File: config.mk
export PLATFORM = asap7
export DESIGN_NAME = lfsr_random_source
export DESIGN_NICKNAME = d
export VERILOG_FILES = /design/src/rtl/lfsr_random_source.sv
export SDC_FILE = /design/constraint.sdc
export NUM_CORES = 1
export LEC_CHECK = 0
export ABC_AREA = 0
export BUFFER_PORTS_ARGS = -buffer_cell BUFx2_ASAP7_75t_R
export CORE_UTILIZATION = 49
export CORNER = TC
export CTS_CLUSTER_SIZE = 28
export DETAILED_ROUTE_END_ITERATION = 6
export MAX_ROUTING_LAYER = M5
export PLACE_DENSITY = 0.71
export SLEW_MARGIN = 20
export SYNTH_ARGS = -nofsm -noshare
export SYNTH_HDL_FRONTEND = slang
export SYNTH_SLANG_ARGS = --single-unit
File: constraint.sdc
# times in ps, capacitances in fF
create_clock -name clk -period 724 [get_ports clk]
set_clock_uncertainty 20 [all_clocks]
set_input_delay 144.8 -clock clk [delete_from_list [all_inputs] [get_ports clk]]
set_output_delay 144.8 -clock clk [all_outputs]
set_load 2 [all_outputs]
File: src/rtl/lfsr_random_source.sv
// lfsr_random_source
//   Free-running Fibonacci LFSR with runtime reseed and zero-lockup recovery.
//   It also serves bounded random numbers in [0, max_val] over a req/busy/out_valid
//   handshake, using masked rejection sampling.
//
//   Optional feature macro: RNG_ENTROPY_EN
//     When defined, the design has an extra 1-bit input entropy_in. That input is
//     XORed into the LFSR feedback, so the sequence stops being deterministic. It
//     can then reach the all-zero state, and the zero-guard pulls it back out.
//     When undefined, the port is absent. The sequence is then fully
//     deterministic, with period 2^WIDTH-1 for a maximal TAPS mask.
module lfsr_random_source #(
  parameter int               WIDTH = 8,
  parameter logic [WIDTH-1:0] TAPS  = 8'hB8,
  parameter logic [WIDTH-1:0] SEED  = 8'hA5
) (
  input  logic             clk,
  input  logic             rst,
  input  logic             req,
  input  logic [WIDTH-1:0] max_val,
  input  logic             seed_load,
  input  logic [WIDTH-1:0] seed_in,
  output logic             busy,
  output logic             out_valid,
  output logic [WIDTH-1:0] random_out
`ifdef RNG_ENTROPY_EN
  ,
  input  logic             entropy_in
`endif
);

  // Elaboration-time sanity on the configuration
  if (WIDTH < 3 || WIDTH > 32) begin : g_bad_width
    $error("lfsr_random_source: WIDTH must be in 3..32");
  end
  if (SEED == '0) begin : g_bad_seed
    $error("lfsr_random_source: SEED must be non-zero");
  end

  localparam logic [0:0] ST_IDLE   = 1'b0;
  localparam logic [0:0] ST_SEARCH = 1'b1;

  // Smallest 2^k-1 covering v. Each bit is set when v has any 1 at or above it.
  function automatic logic [WIDTH-1:0] cover_mask(input logic [WIDTH-1:0] v);
    logic [WIDTH-1:0] m;
    m[WIDTH-1] = v[WIDTH-1];
    for (int i = WIDTH - 2; i >= 0; i--) begin
      m[i] = m[i+1] | v[i];
    end
    return m;
  endfunction

  logic [WIDTH-1:0] lfsr_q, lfsr_d;
  logic [0:0]       state_q, state_d;
  logic [WIDTH-1:0] max_lat_q, max_lat_d;
  logic [WIDTH-1:0] mask_lat_q, mask_lat_d;
  logic [WIDTH-1:0] random_out_q, random_out_d;
  logic             out_valid_q, out_valid_d;

  logic             fb;
  logic [WIDTH-1:0] cand;
  logic             cand_ok;

  // Feedback bit: parity of the tapped bits, optionally perturbed by external entropy
  always_comb begin
`ifdef RNG_ENTROPY_EN
    fb = (^(lfsr_q & TAPS)) ^ entropy_in;
`else
    fb = ^(lfsr_q & TAPS);
`endif
  end

  // LFSR next state: an explicit reseed beats lockup recovery, which beats a normal shift
  always_comb begin
    lfsr_d = {lfsr_q[WIDTH-2:0], fb};
    if (seed_load) begin
      lfsr_d = (seed_in == '0) ? SEED : seed_in;
    end else if (lfsr_q == '0) begin
      lfsr_d = SEED;
    end
  end

  // Candidate sample: the masked current LFSR value, accepted if it does not exceed the bound
  always_comb begin
    cand    = lfsr_q & mask_lat_q;
    cand_ok = (cand <= max_lat_q);
  end

  // Request FSM: latch the bound and its mask on accept, then draw until a candidate fits
  always_comb begin
    state_d      = state_q;
    max_lat_d    = max_lat_q;
    mask_lat_d   = mask_lat_q;
    random_out_d = random_out_q;
    out_valid_d  = 1'b0;
    case (state_q)
      ST_IDLE: begin
        if (req) begin
          max_lat_d  = max_val;
          mask_lat_d = cover_mask(max_val);
          state_d    = ST_SEARCH;
        end
      end
      ST_SEARCH: begin
        if (cand_ok) begin
          random_out_d = cand;
          out_valid_d  = 1'b1;
          state_d      = ST_IDLE;
        end
      end
      default: state_d = ST_IDLE;
    endcase
  end

  // LFSR register: runs every cycle, independent of the request FSM
  always_ff @(posedge clk or posedge rst) begin
    if (rst) begin
      lfsr_q <= SEED;
    end else begin
      lfsr_q <= lfsr_d;
    end
  end

  // FSM and output registers
  always_ff @(posedge clk or posedge rst) begin
    if (rst) begin
      state_q      <= ST_IDLE;
      max_lat_q    <= '0;
      mask_lat_q   <= '0;
      random_out_q <= '0;
      out_valid_q  <= 1'b0;
    end else begin
      state_q      <= state_d;
      max_lat_q    <= max_lat_d;
      mask_lat_q   <= mask_lat_d;
      random_out_q <= random_out_d;
      out_valid_q  <= out_valid_d;
    end
  end

  assign busy       = (state_q == ST_SEARCH);
  assign out_valid  = out_valid_q;
  assign random_out = random_out_q;

`ifndef SYNTHESIS
  // The result cycle is always an IDLE cycle
  a_valid_not_busy: assert property (@(posedge clk) disable iff (rst)
    out_valid_q |-> !busy);
  // The latched mask always covers the latched bound, so every search can terminate
  a_mask_covers: assert property (@(posedge clk) disable iff (rst)
    busy |-> (mask_lat_q >= max_lat_q));
`ifndef RNG_ENTROPY_EN
  // Without entropy the register can never reach zero
  a_never_zero: assert property (@(posedge clk) disable iff (rst)
    lfsr_q != '0);
`endif
`endif

endmodule

# Word level (Yosys, flattened, before mapping)
# Cells that the tools add are included.
# W data, S select, Z words.
[totals]
in_bits = 20
out_inout_bits = 10
ff_bits = 34
[classes]
order_cmp = 1
n_reduce_logical = 5
n_bitwise = 9
mux = 8
[op_table]
columns = ["cell", "count"]
rows = [
  ["$mux W8", 3],
  ["$logic_not A8 Y1", 2],
  ["$and A8 B8 Y8", 1],
  ["$le A8 B8 Y1", 1],
  ["$reduce_xor A8 Y1", 1],
  ["$or A1 B1 Y1", 7],
  ["$mux W1", 4],
  ["$reduce_and A2 Y1", 2],
  ["$pmux W1 S2", 1],
  ["$not A1 Y1", 1],
]

# Depth between registers and ports, before layout
# Gate-level depths: netlist of run 1.
[depth]
ltp_word = 7
ltp_mapped = 8
ltp_nobuf = 6

# Least setup slack after synthesis of run 1
# Ideal clock, no wire load.
[synth_timing]
kind = "reg-to-reg"
startpoint = "register lfsr_q[0]"
endpoint = "register random_out_q[0] (netlist: random_out[0])"
path_slack_ps = 399.2
n_path_buf = 1
synth_period_minus_slack_ps = 324.8
arrival_time_ps = 284.9
required_time_ps = 684.0
stages_incl_launch_ff = 8
cell_sequence = "DFFASRHQNx1 OR3x1 AO22x1 OR5x1 BUFx2 AND2x2 AOI221x1 OA211x2"
[synth_between]
elab_chain_len = 3
[synth_rtl]
columns = ["element", "line", "text"]
rows = [
  ["start: declaration", "53", "logic [WIDTH-1:0] lfsr_q, lfsr_d;"],
  ["start signal: assignment", "120", "lfsr_q <= lfsr_d;"],
  ["$and A8 B8 Y8 *", "85", "cand = lfsr_q & mask_lat_q;"],
  ["$le A8 B8 Y1", "86", "cand_ok = (cand <= max_lat_q);"],
  ["$reduce_and A2 Y1 (no source line)", "--", ""],
  ["end signal: assignment", "136", "random_out_q <= random_out_d;"],
  ["end: declaration", "57", "logic [WIDTH-1:0] random_out_q, random_out_d;"],
]
# Every way passes the cells marked *; elsewhere a longest branch is shown, timed or not.
# A chain may end at the register's enable or synchronous reset.

# Worst setup path in the final report of run 1
[layout_timing]
startpoint = "register state_q (netlist: busy)"
endpoint = "output busy"
[layout_rtl]
columns = ["element", "line", "text"]
rows = [
  ["start: declaration", "54", "logic [0:0] state_q, state_d;"],
  ["start signal: assignment", "133", "state_q <= state_d;"],
  ["end: declaration", "23", "output logic busy,"],
]
# No word-level cell between the ends.

==> results of run 1 <==
power by group:
| part | total, mW | switching, mW | leakage, nW | internal, mW |
|---|---|---|---|---|
| sequential | 0.0956 | 0.0239 | 6.14 | 0.0718 |
| combinational | 0.0958 | 0.0422 | 15.2 | 0.0536 |
| clock | 0.0382 | 0.0184 | 1.02 | 0.0199 |
layer usage:
layer  vias to the layer above  part of all wire, %
M1                         850                    -
M2                        1262                   43
M3                         107                   46
M4                          20                  7.3
M5                           0                  3.2
M6                           0                    0
M7                           -                    0
final cells by class:
cell class / count / area (um2) / area share, %
multi-input combinational: 147 / 16.11 / 45.29
tie: 33 / 1.443 / 4.057
sequential: 33 / 12.51 / 35.16
clock buffer: 8 / 0.8456 / 2.377
inverter: 19 / 0.8311 / 2.336
timing repair buffer: 30 / 2.202 / 6.189
tap: 56 / 1.633 / 4.590
worst reg2reg max path: stages, from the launching register on:
cell and delay [ps]:
DFFASRHQNx1 128, NAND2x1 139, OR5x1 61, AO21x1 19
worst max-delay path by stage:
stage / start / endpoint / slack, ps / cells after the start
floorplan: lfsr_q[0]$_DFF_PP1_ / random_out[0]$_DFFE_PP0P_ / 399 / 7
global placement: busy$_DFF_PP0_ / busy / 338 / 2
detailed placement: busy$_DFF_PP0_ / busy / 333 / 2
CTS: busy$_DFF_PP0_ / busy / 274 / 2
global route: busy$_DFF_PP0_ / busy / 260 / 2
finish: busy$_DFF_PP0_ / busy / 272 / 2
cells by family after synthesis:
group | after synthesis | synth area share [%]
xor+xnor | 5 | 2.630
buf+inv | 30 | 5.978
flops | 33 | 41.03
compound gates | 72 | 28.74
simple gates | 70 | 21.47
other cells | 1 | 0.1435
synth_stat cells, types with 2 or more instances:
master       number
AND2x2           11
OR5x1             3
OAI21x1           6
BUFx3             3
NOR2x1           12
AOI221x1          8
AO22x1            3
AOI22x1           3
OR3x1            10
BUFx6f            2
INVx1            19
OR2x2             4
XNOR2x2           3
DFFASRHQNx1      33
NAND2x1          14
OA21x2           16
NOR2x2            2
BUFx2             6
AO21x1           12
OR4x1            10
OA211x2          19
XOR2x2            2
OA22x2            4
through the flow:
| step | power (mW) | hold slack (ps) |
|---|---|---|
| 2_1_floorplan | 0.1758 | 56.43 |
| 3_3_place_gp | 0.1917 | 62.14 |
| 3_5_place_dp | 0.1931 | 62.49 |
| 4_1_cts | 0.2301 | 60.85 |
| 5_1_grt | 0.2380 | 64.20 |
| 6_report | 0.2297 | 59.85 |
flip-flops by register name, summed over array words and instances (netlist names):
| name | flops |
|---|---|
| out_valid | 1 |
| busy | 1 |
| mask_lat_q | 7 |
| max_lat_q | 8 |
| lfsr_q | 8 |
| random_out | 8 |
==> results.json, run 1 <==
{
  "slew_violations": 0,
  "final_common_cell": "BUFx2",
  "hold_depth": 2,
  "grt_max_degree": 34,
  "ys_types": 29,
  "crit_family": "flip-flops",
  "wl_m3_um": 257,
  "cts_tree": "built",
  "fp.dieW_um": 9.887,
  "critPathMaxStageDelay_ps": 133,
  "drtIter0Drc": 46,
  "clockBufferDepth": 2,
  "final_area_um2": 35.58,
  "cp.required_ps": 559,
  "period_share_pct": 62.39,
  "dr.pass1.iters": 4,
  "wl_per_cell_um": 1.712,
  "async_reset_ff_share_pct": 100.0,
  "chipHeight_um": 9.887,
  "min_from": "mask_lat_q[5]$_DFFE_PP0P_",
  "reg2reg_depth": 3,
  "powerDensity_mw_per_mm2": 6457,
  "holdBufCountCts": 0,
  "grt-busiest-layer": "M2",
  "p_leak_nw": 22.36,
  "rows": 28,
  "place.port_buffers": 29,
  "via_per_inst": 6.868,
  "coreArea_um2": 59.19,
  "hpwl_um": 422.4,
  "wl_m2_um": 240,
  "grt.total_usage_pct": 9.395,
  "syn-cell-area_um2": 30.49,
  "crit_path_start_kind": "flop",
  "min_path_type": "flop to flop",
  "postRouteWirelength_um": 558,
  "cts_resized": 0,
  "criticalPathCategory": "flop to output port",
  "critPathMaxFanout": 20,
  "finalHoldViolations": 0,
  "cp.arrival_ps": 287,
  "grt_pass1_wl_um": 916,
  "placed_cell_area_um2": 34.73,
  "synthToLayoutAreaGrowth_pct": 16.69,
  "htree_levels": 2,
  "overflow": 0,
  "drc": 0,
  "yosysSeqAreaShare_pct": 41.03,
  "grt.m4_usage_pct": 2.067,
  "synth_seq_cells": 33,
  "placed_cells": 318,
  "fp.dieArea_um2": 97.75,
  "r2r-end": "mask_lat_q[0]$_DFFE_PP0P_",
  "cap_violations": 0,
  "slowest_stage": "DFFASRHQNx1",
  "final_cell_mix": "BUFx2, DFFASRHQNx1, TIEHIx1",
  "routed-via-count": 2239,
  "grt_pass1_vias": 1985,
  "path_buf_inv": 2,
  "worstPathCellList": "INVx1 -> BUFx2",
  "final_layout_size_suffix_gt1_share_pct": 37.04,
  "rsz0062_at_grt": "false",
  "yosys.area.top_type": "DFFASRHQNx1",
  "wl_m4_um": 41,
  "fillers": 334,
  "endpoint_kind": "output port",
  "pre_cts_slack_ps": 333.2,
  "worst_slack_ps": 272.3,
  "gp_congestion": 0.5913,
  "max_freq_mhz": 2214,
  "instances_no_fill": 326,
  "grt_util_m3_pct": 13.35,
  "syn_inst": 211,
  "numClockSinks": 33,
  "rr_startpoint": "busy$_DFF_PP0_",
  "fin_util_pct": 60.10,
  "status": "finished, final reports clean",
  "drtAntennaViolNets": 0,
  "post-cts-setup-buffers": 0,
  "yosysWarningCount": 1,
  "synth_ff_type": "DFFASRHQNx1",
  "ff2ff_setup_slack_ps": 341,
  "fin_nets": 289,
  "peakVddDrop_uv": 1348,
  "setup_violations": 0,
  "num_io_pins": 30,
  "yosysTopAreaCellShare_pct": 41.03,
  "clockRootBuffer": "BUFx2",
  "syn_avg_cell_area_um2": 0.1445,
  "numCtsBuffers": 5,
  "num_antenna_cells": 0,
  "synthTopCellsByArea": "DFFASRHQNx1, OA211x2, AOI221x1",
  "finalCriticalPeriod_ps": 451.7,
  "tns_ps": 0,
  "max_slew_margin_pct": 32.45,
  "clk_latency_ps": 51,
  "start_util_pct": 51.50,
  "path_clk_slew_ps": 32,
  "tightest_slew_ps": 216.2,
  "m2_usage_pct": 18.05,
  "min_delay_worst_endpoint": "mask_lat_q[5]$_DFFE_PP0P_"
}
Note: power is estimated with default switching activity, not from simulation.
==> run 2: changes to the inputs <==
ABC_AREA = 1   (was 0)
clock period = 470 ps   (was 724 ps; I/O delays follow)
==> run 2 against run 1 <==
  * Sequential power increased by 65%
  * First-iteration DRC count grew 26%
  * Via count shrank 19%
  * Routed wire length down 15%
  * Cell count shrank 1.2%
  * Critical path depth is 3 higher
  * Utilization is 1.7 points higher
  * Combinational power increased by 140%
  * Clock-buffer cell count is the same
  * Die area shrank 5.3%
  * Sequential share of layout area increased by 1.6 points
  * Cell area is 4.3% lower
  * Critical path type is now flop to flop
  * Critical endpoint is now mask_lat_q[0]$_DFFE_PP0P_
==> results.json, run 2 <==
{
  "status": "finished, final reports clean",
  "p_switching_mw": 0.1982,
  "fin_util_pct": 61.77,
  "tightest_slew_ps": 217.6,
  "path_clk_slew_ps": 32,
  "fin_nets": 287,
  "cap_violations": 0,
  "rsz0062_at_grt": "false",
  "final_area_um2": 34.04,
  "wl_m2_um": 195,
  "cts_tree": "built",
  "synth_ff_type": "DFFASRHQNx1",
  "instances_no_fill": 322,
  "drtAntennaViolNets": 0,
  "syn_inst": 203,
  "grt_pass1_wl_um": 807,
  "holdWs_ps": 38.00,
  "powerDensity_mw_per_mm2": 12990,
  "synth_seq_cells": 33,
  "p_leak_nw": 19.96,
  "ys_types": 25,
  "synthToLayoutAreaGrowth_pct": 19.62,
  "path_buf_inv": 1,
  "wl_m4_um": 34,
  "crit_family": "simple AND/OR/NAND/NOR gates",
  "overflow": 0,
  "place.port_buffers": 29,
  "finalHoldViolations": 0,
  "routed-via-count": 1810,
  "slowest_stage": "DFFASRHQNx1",
  "clk_latency_ps": 52,
  "intPower_mw": 0.2441,
  "crit_path_start_kind": "flop",
  "htree_levels": 2,
  "grt_max_degree": 25,
  "worstPathCellList": "AND2x2 -> INVx1 -> NOR2x1 -> OR3x1 -> OR5x1",
  "syn_avg_cell_area_um2": 0.1402,
  "slew_violations": 0,
  "numCtsBuffers": 5,
  "finalCriticalPeriod_ps": 340.0,
  "fillers": 327,
  "syn-cell-area_um2": 28.46,
  "hpwl_um": 383.8,
  "final_layout_size_suffix_gt1_share_pct": 23.51,
  "final_cell_mix": "BUFx2, DFFASRHQNx1, TIEHIx1",
  "max_slew_margin_pct": 31.99,
  "gp_congestion": 0.5854,
  "dr.pass1.iters": 3,
  "start_util_pct": 51.64,
  "fp.dieW_um": 9.621,
  "min_path_type": "input pin to flop",
  "placed_cell_area_um2": 33.20,
  "num_antenna_cells": 0,
  "final_common_cell": "BUFx2",
  "cp.required_ps": 495,
  "endpoint_kind": "flop",
  "grt.total_usage_pct": 9.338,
  "critPathMaxFanout": 11,
  "criticalPathCategory": "flop to flop",
  "grt_pass1_vias": 1775,
  "period_share_pct": 72.34,
  "drc": 0,
  "rows": 27,
  "yosys.area.top_type": "DFFASRHQNx1",
  "seq_power_share_pct": 35.8,
  "setup_violations": 0,
  "yosysWarningCount": 1,
  "async_reset_ff_share_pct": 100.0,
  "synthTopCellsByArea": "DFFASRHQNx1, NAND2x1, NOR2x1",
  "p_sw_share_pct": 44.81,
  "yosys-top-cells-count": "DFFASRHQNx1, INVx1, NAND2x1",
  "cp.arrival_ps": 365,
  "num_io_pins": 30,
  "yosysTopAreaCellShare_pct": 43.95,
  "clockBufferDepth": 2,
  "wl_per_cell_um": 1.478,
  "via_per_inst": 5.621,
  "holdBufCountCts": 0,
  "clockRootBuffer": "BUFx2",
  "peakVddDrop_uv": 2680,
  "coreArea_um2": 55.11,
  "critPathMaxStageDelay_ps": 98,
  "wl_m3_um": 234,
  "drtIter0Drc": 58,
  "tns_ps": 0,
  "post-cts-setup-buffers": 0,
  "pwr-share-comb_pct": 51.0,
  "placed_cells": 314,
  "clockPowerShare_pct": 13.3,
  "numClockSinks": 33,
  "yosysSeqAreaShare_pct": 43.95,
  "chipHeight_um": 9.621,
  "cts_resized": 0,
  "postRouteWirelength_um": 476,
  "fp.dieArea_um2": 92.56,
  "max_freq_mhz": 2941,
  "yosysMostFrequentCell": "DFFASRHQNx1"
}
==> run 2: cell types whose count changed after synthesis, moves of 7 or more <==
cell      before  now
NAND2x1       14   30
AOI21x1        0    7
AND3x1         1    9
INVx1         19   31
AOI221x1       8    0
AND2x2        11    1
OA211x2       19    0
OA21x2        16    1
OR4x1         10    3
==> run 2: cell type report <==
class	instances	area [um2]	share of cell area, %
Clock buffer	8	0.8456	2.484
Inverter	33	1.487	4.368
Multi-Input combinational cell	131	13.98	41.07
Sequential cell	33	12.51	36.75
Tap cell	54	1.575	4.625
Tie cell	33	1.443	4.240
Timing Repair Buffer	30	2.202	6.467
==> run 2: worst paths after layout <==
check	from	to	slack (ps)	cells past startpoint
worst min-delay path	seed_in[4]	lfsr_q[4]$_DFF_PP0_	38	2
worst max-delay path	busy$_DFF_PP0_	mask_lat_q[0]$_DFFE_PP0P_	130	5
worst min register to register	random_out[4]$_DFFE_PP0P_	random_out[4]$_DFFE_PP0P_	51	3
max in group asynchronous	rst	mask_lat_q[3]$_DFFE_PP0P_	254	3
min in group asynchronous	rst	random_out[4]$_DFFE_PP0P_	71	2
worst max register to register	busy$_DFF_PP0_	mask_lat_q[0]$_DFFE_PP0P_	130	5
==> run 2: kinds of logic (layout without fill, tap and decap cells) <==
| group | after synthesis | in the layout | synth area share, % |
|---|---|---|---|
| AOI/OAI and AO/OA | 39 | 39 | 14.81 |
| xor gates and xnor gates | 8 | 8 | 4.611 |
| and+or+nand+nor | 84 | 84 | 29.71 |
| DFF | 33 | 33 | 43.95 |
| other | 1 | 33 | 0.1537 |
| buffers and inverters | 38 | 71 | 6.762 |
==> run 2: power groups by stage <==
| stage | Sequential (mW) | Combinational, mW | Clock (mW) |
|---|---|---|---|
| 2_1_floorplan | 0.154 | 0.206 | 0 |
| 3_3_place_gp | 0.161 | 0.225 | 0 |
| 3_5_place_dp | 0.161 | 0.226 | 0 |
| 4_1_cts | 0.158 | 0.227 | 0.0590 |
| 5_1_grt | 0.161 | 0.238 | 0.0616 |
| 6_report | 0.158 | 0.226 | 0.0587 |
==> run 2: per-layer routing <==
metal / vias up / part of all wire [%] / global-route usage, %
M1: 735 / - / -
M3: 82 / 49 / 14.32
M4: 18 / 7.1 / 2.509
M7: - / 0 / -
M6: 0 / 0 / -
M2: 975 / 41 / 15.76
M5: 0 / 2.7 / 2.430
==> run 2: per-stage QoR <==
stage / worst slack, ps / total power [mW]
3_3_place_gp: 127.6 / 0.3851
4_1_cts: 133.2 / 0.4447
3_5_place_dp: 122.0 / 0.3869
5_1_grt: 120.2 / 0.4604
2_1_floorplan: 167.6 / 0.3595
6_report: 130.0 / 0.4423
==> run 3: changes to the inputs <==
ABC_AREA = 0   (was 1)
clock period = 330 ps   (was 470 ps; I/O delays follow)
==> run 3 against run 2 <==
  * Cell area grew 12%
  * Critical path type unchanged
  * Register-to-register slack lost 120 ps
  * Utilization grew 2.8 points
  * Via count grew 31%
  * Clock power grew 42%
  * Sequential share of layout area shrank 4.0 points
  * Die area grew 5.6%
  * Setup slack lost 120 ps
==> results.json, run 3 (synthesized netlist as in run 1, its figures left out) <==
{
  "status": "finished, final reports clean",
  "powerDensity_mw_per_mm2": 13930,
  "max_slew_margin_pct": 65.52,
  "slew_violations": 0,
  "postRouteWirelength_um": 613,
  "final_common_cell": "BUFx2",
  "holdBufCountCts": 0,
  "tightest_slew_ps": 110.3,
  "fp.dieArea_um2": 97.75,
  "via_per_inst": 6.713,
  "critPathMaxStageDelay_ps": 85,
  "clk_latency_ps": 52,
  "drtIter0Drc": 27,
  "setup_violations": 0,
  "chipHeight_um": 9.887,
  "worstPathCellList": "OR3x1 -> AO22x1 -> OR5x2 -> AND2x2 -> AOI221x1 -> OA211x2",
  "slowest_stage": "DFFASRHQNx1",
  "placed_cell_area_um2": 36.86,
  "clockRootBuffer": "BUFx2",
  "cts_tree": "built",
  "crit_family": "simple AND/OR/NAND/NOR gates",
  "cp.arrival_ps": 339,
  "drc": 0,
  "grt_pass1_vias": 2044,
  "p_leak_nw": 25.82,
  "overflow": 0,
  "path_clk_slew_ps": 32,
  "path_buf_inv": 0,
  "routed-via-count": 2363,
  "critPathMaxFanout": 5,
  "finalCriticalPeriod_ps": 324.0,
  "wl_per_cell_um": 1.741,
  "start_util_pct": 51.50,
  "grt_max_degree": 26,
  "grt_pass1_wl_um": 942,
  "fillers": 338,
  "final_cell_mix": "BUFx2, DFFASRHQNx1, TIEHIx1",
  "drtAntennaViolNets": 0,
  "clockBufferDepth": 2,
  "endpoint_kind": "flop",
  "gp_congestion": 0.5990,
  "min_path_type": "input pin to flop",
  "numCtsBuffers": 5,
  "peakVddDrop_uv": 2700,
  "synthToLayoutAreaGrowth_pct": 25.30,
  "place.port_buffers": 29,
  "rows": 28,
  "crit_path_start_kind": "flop",
  "fin_nets": 315,
  "dr.pass1.iters": 3,
  "final_area_um2": 38.20,
  "cap_violations": 0,
  "coreArea_um2": 59.19,
  "grt.total_usage_pct": 9.795,
  "numClockSinks": 33,
  "finalHoldViolations": 0,
  "num_io_pins": 30,
  "period_share_pct": 98.18,
  "max_freq_mhz": 3086,
  "fin_util_pct": 64.53,
  "tns_ps": 0,
  "final_layout_size_suffix_gt1_share_pct": 42.91,
  "num_antenna_cells": 0,
  "criticalPathCategory": "flop to flop",
  "htree_levels": 2,
  "cp.required_ps": 345,
  "rsz0062_at_grt": "false",
  "hpwl_um": 466.9,
  "fp.dieW_um": 9.887
}
## run 3: cell types whose count changed in the layout (fill, tap and decap cells not counted), sizes merged, moves of 10 or more
cell   change
OA211     +19
NAND2     -21
INV       -14
BUF       +24
AND2      +10
NOR2      -10
OA21      +16
## run 3: power by group
| group | switching (mW) | internal, mW | leakage, nW | total [mW] |
|---|---|---|---|---|
| sequential | 0.0348 | 0.157 | 6.14 | 0.192 |
| clock | 0.0396 | 0.0436 | 1.02 | 0.0833 |
| combinational | 0.120 | 0.137 | 18.7 | 0.257 |
| total | 0.194 | 0.338 | 25.8 | 0.532 |
## run 3: metal layers
layer  vias up  GRT usage, %  wire [um]
M6           0             -          0
M3         139         14.02        281
M7           -             -          0
M2        1298         18.54        260
M5           0         2.239         19
M1         908             -          -
M4          18         2.026         50
## run 3: final timing paths
path                                                 from                         to  slack, ps  cells past startpoint
worst max-delay path                  lfsr_q[3]$_DFF_PP0_  random_out[2]$_DFFE_PP0P_          6                      6
worst min-delay path                           seed_in[4]        lfsr_q[4]$_DFF_PP0_         10                      2
worst max register to register        lfsr_q[3]$_DFF_PP0_  random_out[2]$_DFFE_PP0P_          6                      6
worst min register to register  mask_lat_q[3]$_DFFE_PP0P_  mask_lat_q[3]$_DFFE_PP0P_         56                      2
max in group asynchronous                             rst        lfsr_q[0]$_DFF_PP1_        190                      3
min in group asynchronous                             rst        lfsr_q[4]$_DFF_PP0_         11                      2
## run 3: final cells by class
cell class	instances	area, um2	share of cell area (%)
multi-input combinational	149	16.52	43.24
inverter	19	0.8311	2.176
timing repair buffer	54	4.418	11.56
clock buffer	8	0.8456	2.214
tie	33	1.443	3.779
sequential	33	12.51	32.75
tap	56	1.633	4.275
## run 3: repair_timing
item / CTS / global route
resized for setup: 1 / 1
cloned: 0 / 2
setup endpoints to repair: 8 / 8
setup buffers: 1 / 0
pin swaps: 0 / 3
## run 3: through the flow
step / setup WS, ps / power, mW / hold WS, ps / std cells
3_5_place_dp: 0.8997 / 0.4473 / 57.45 / 341
2_1_floorplan: 5.178 / 0.3857 / 53.15 / 243
6_report: 5.997 / 0.5323 / 10.39 / 352
4_1_cts: 2.408 / 0.5286 / 10.25 / 350
3_3_place_gp: 4.319 / 0.4443 / 55.36 / 341
5_1_grt: 0.6216 / 0.5511 / 6.781 / 352
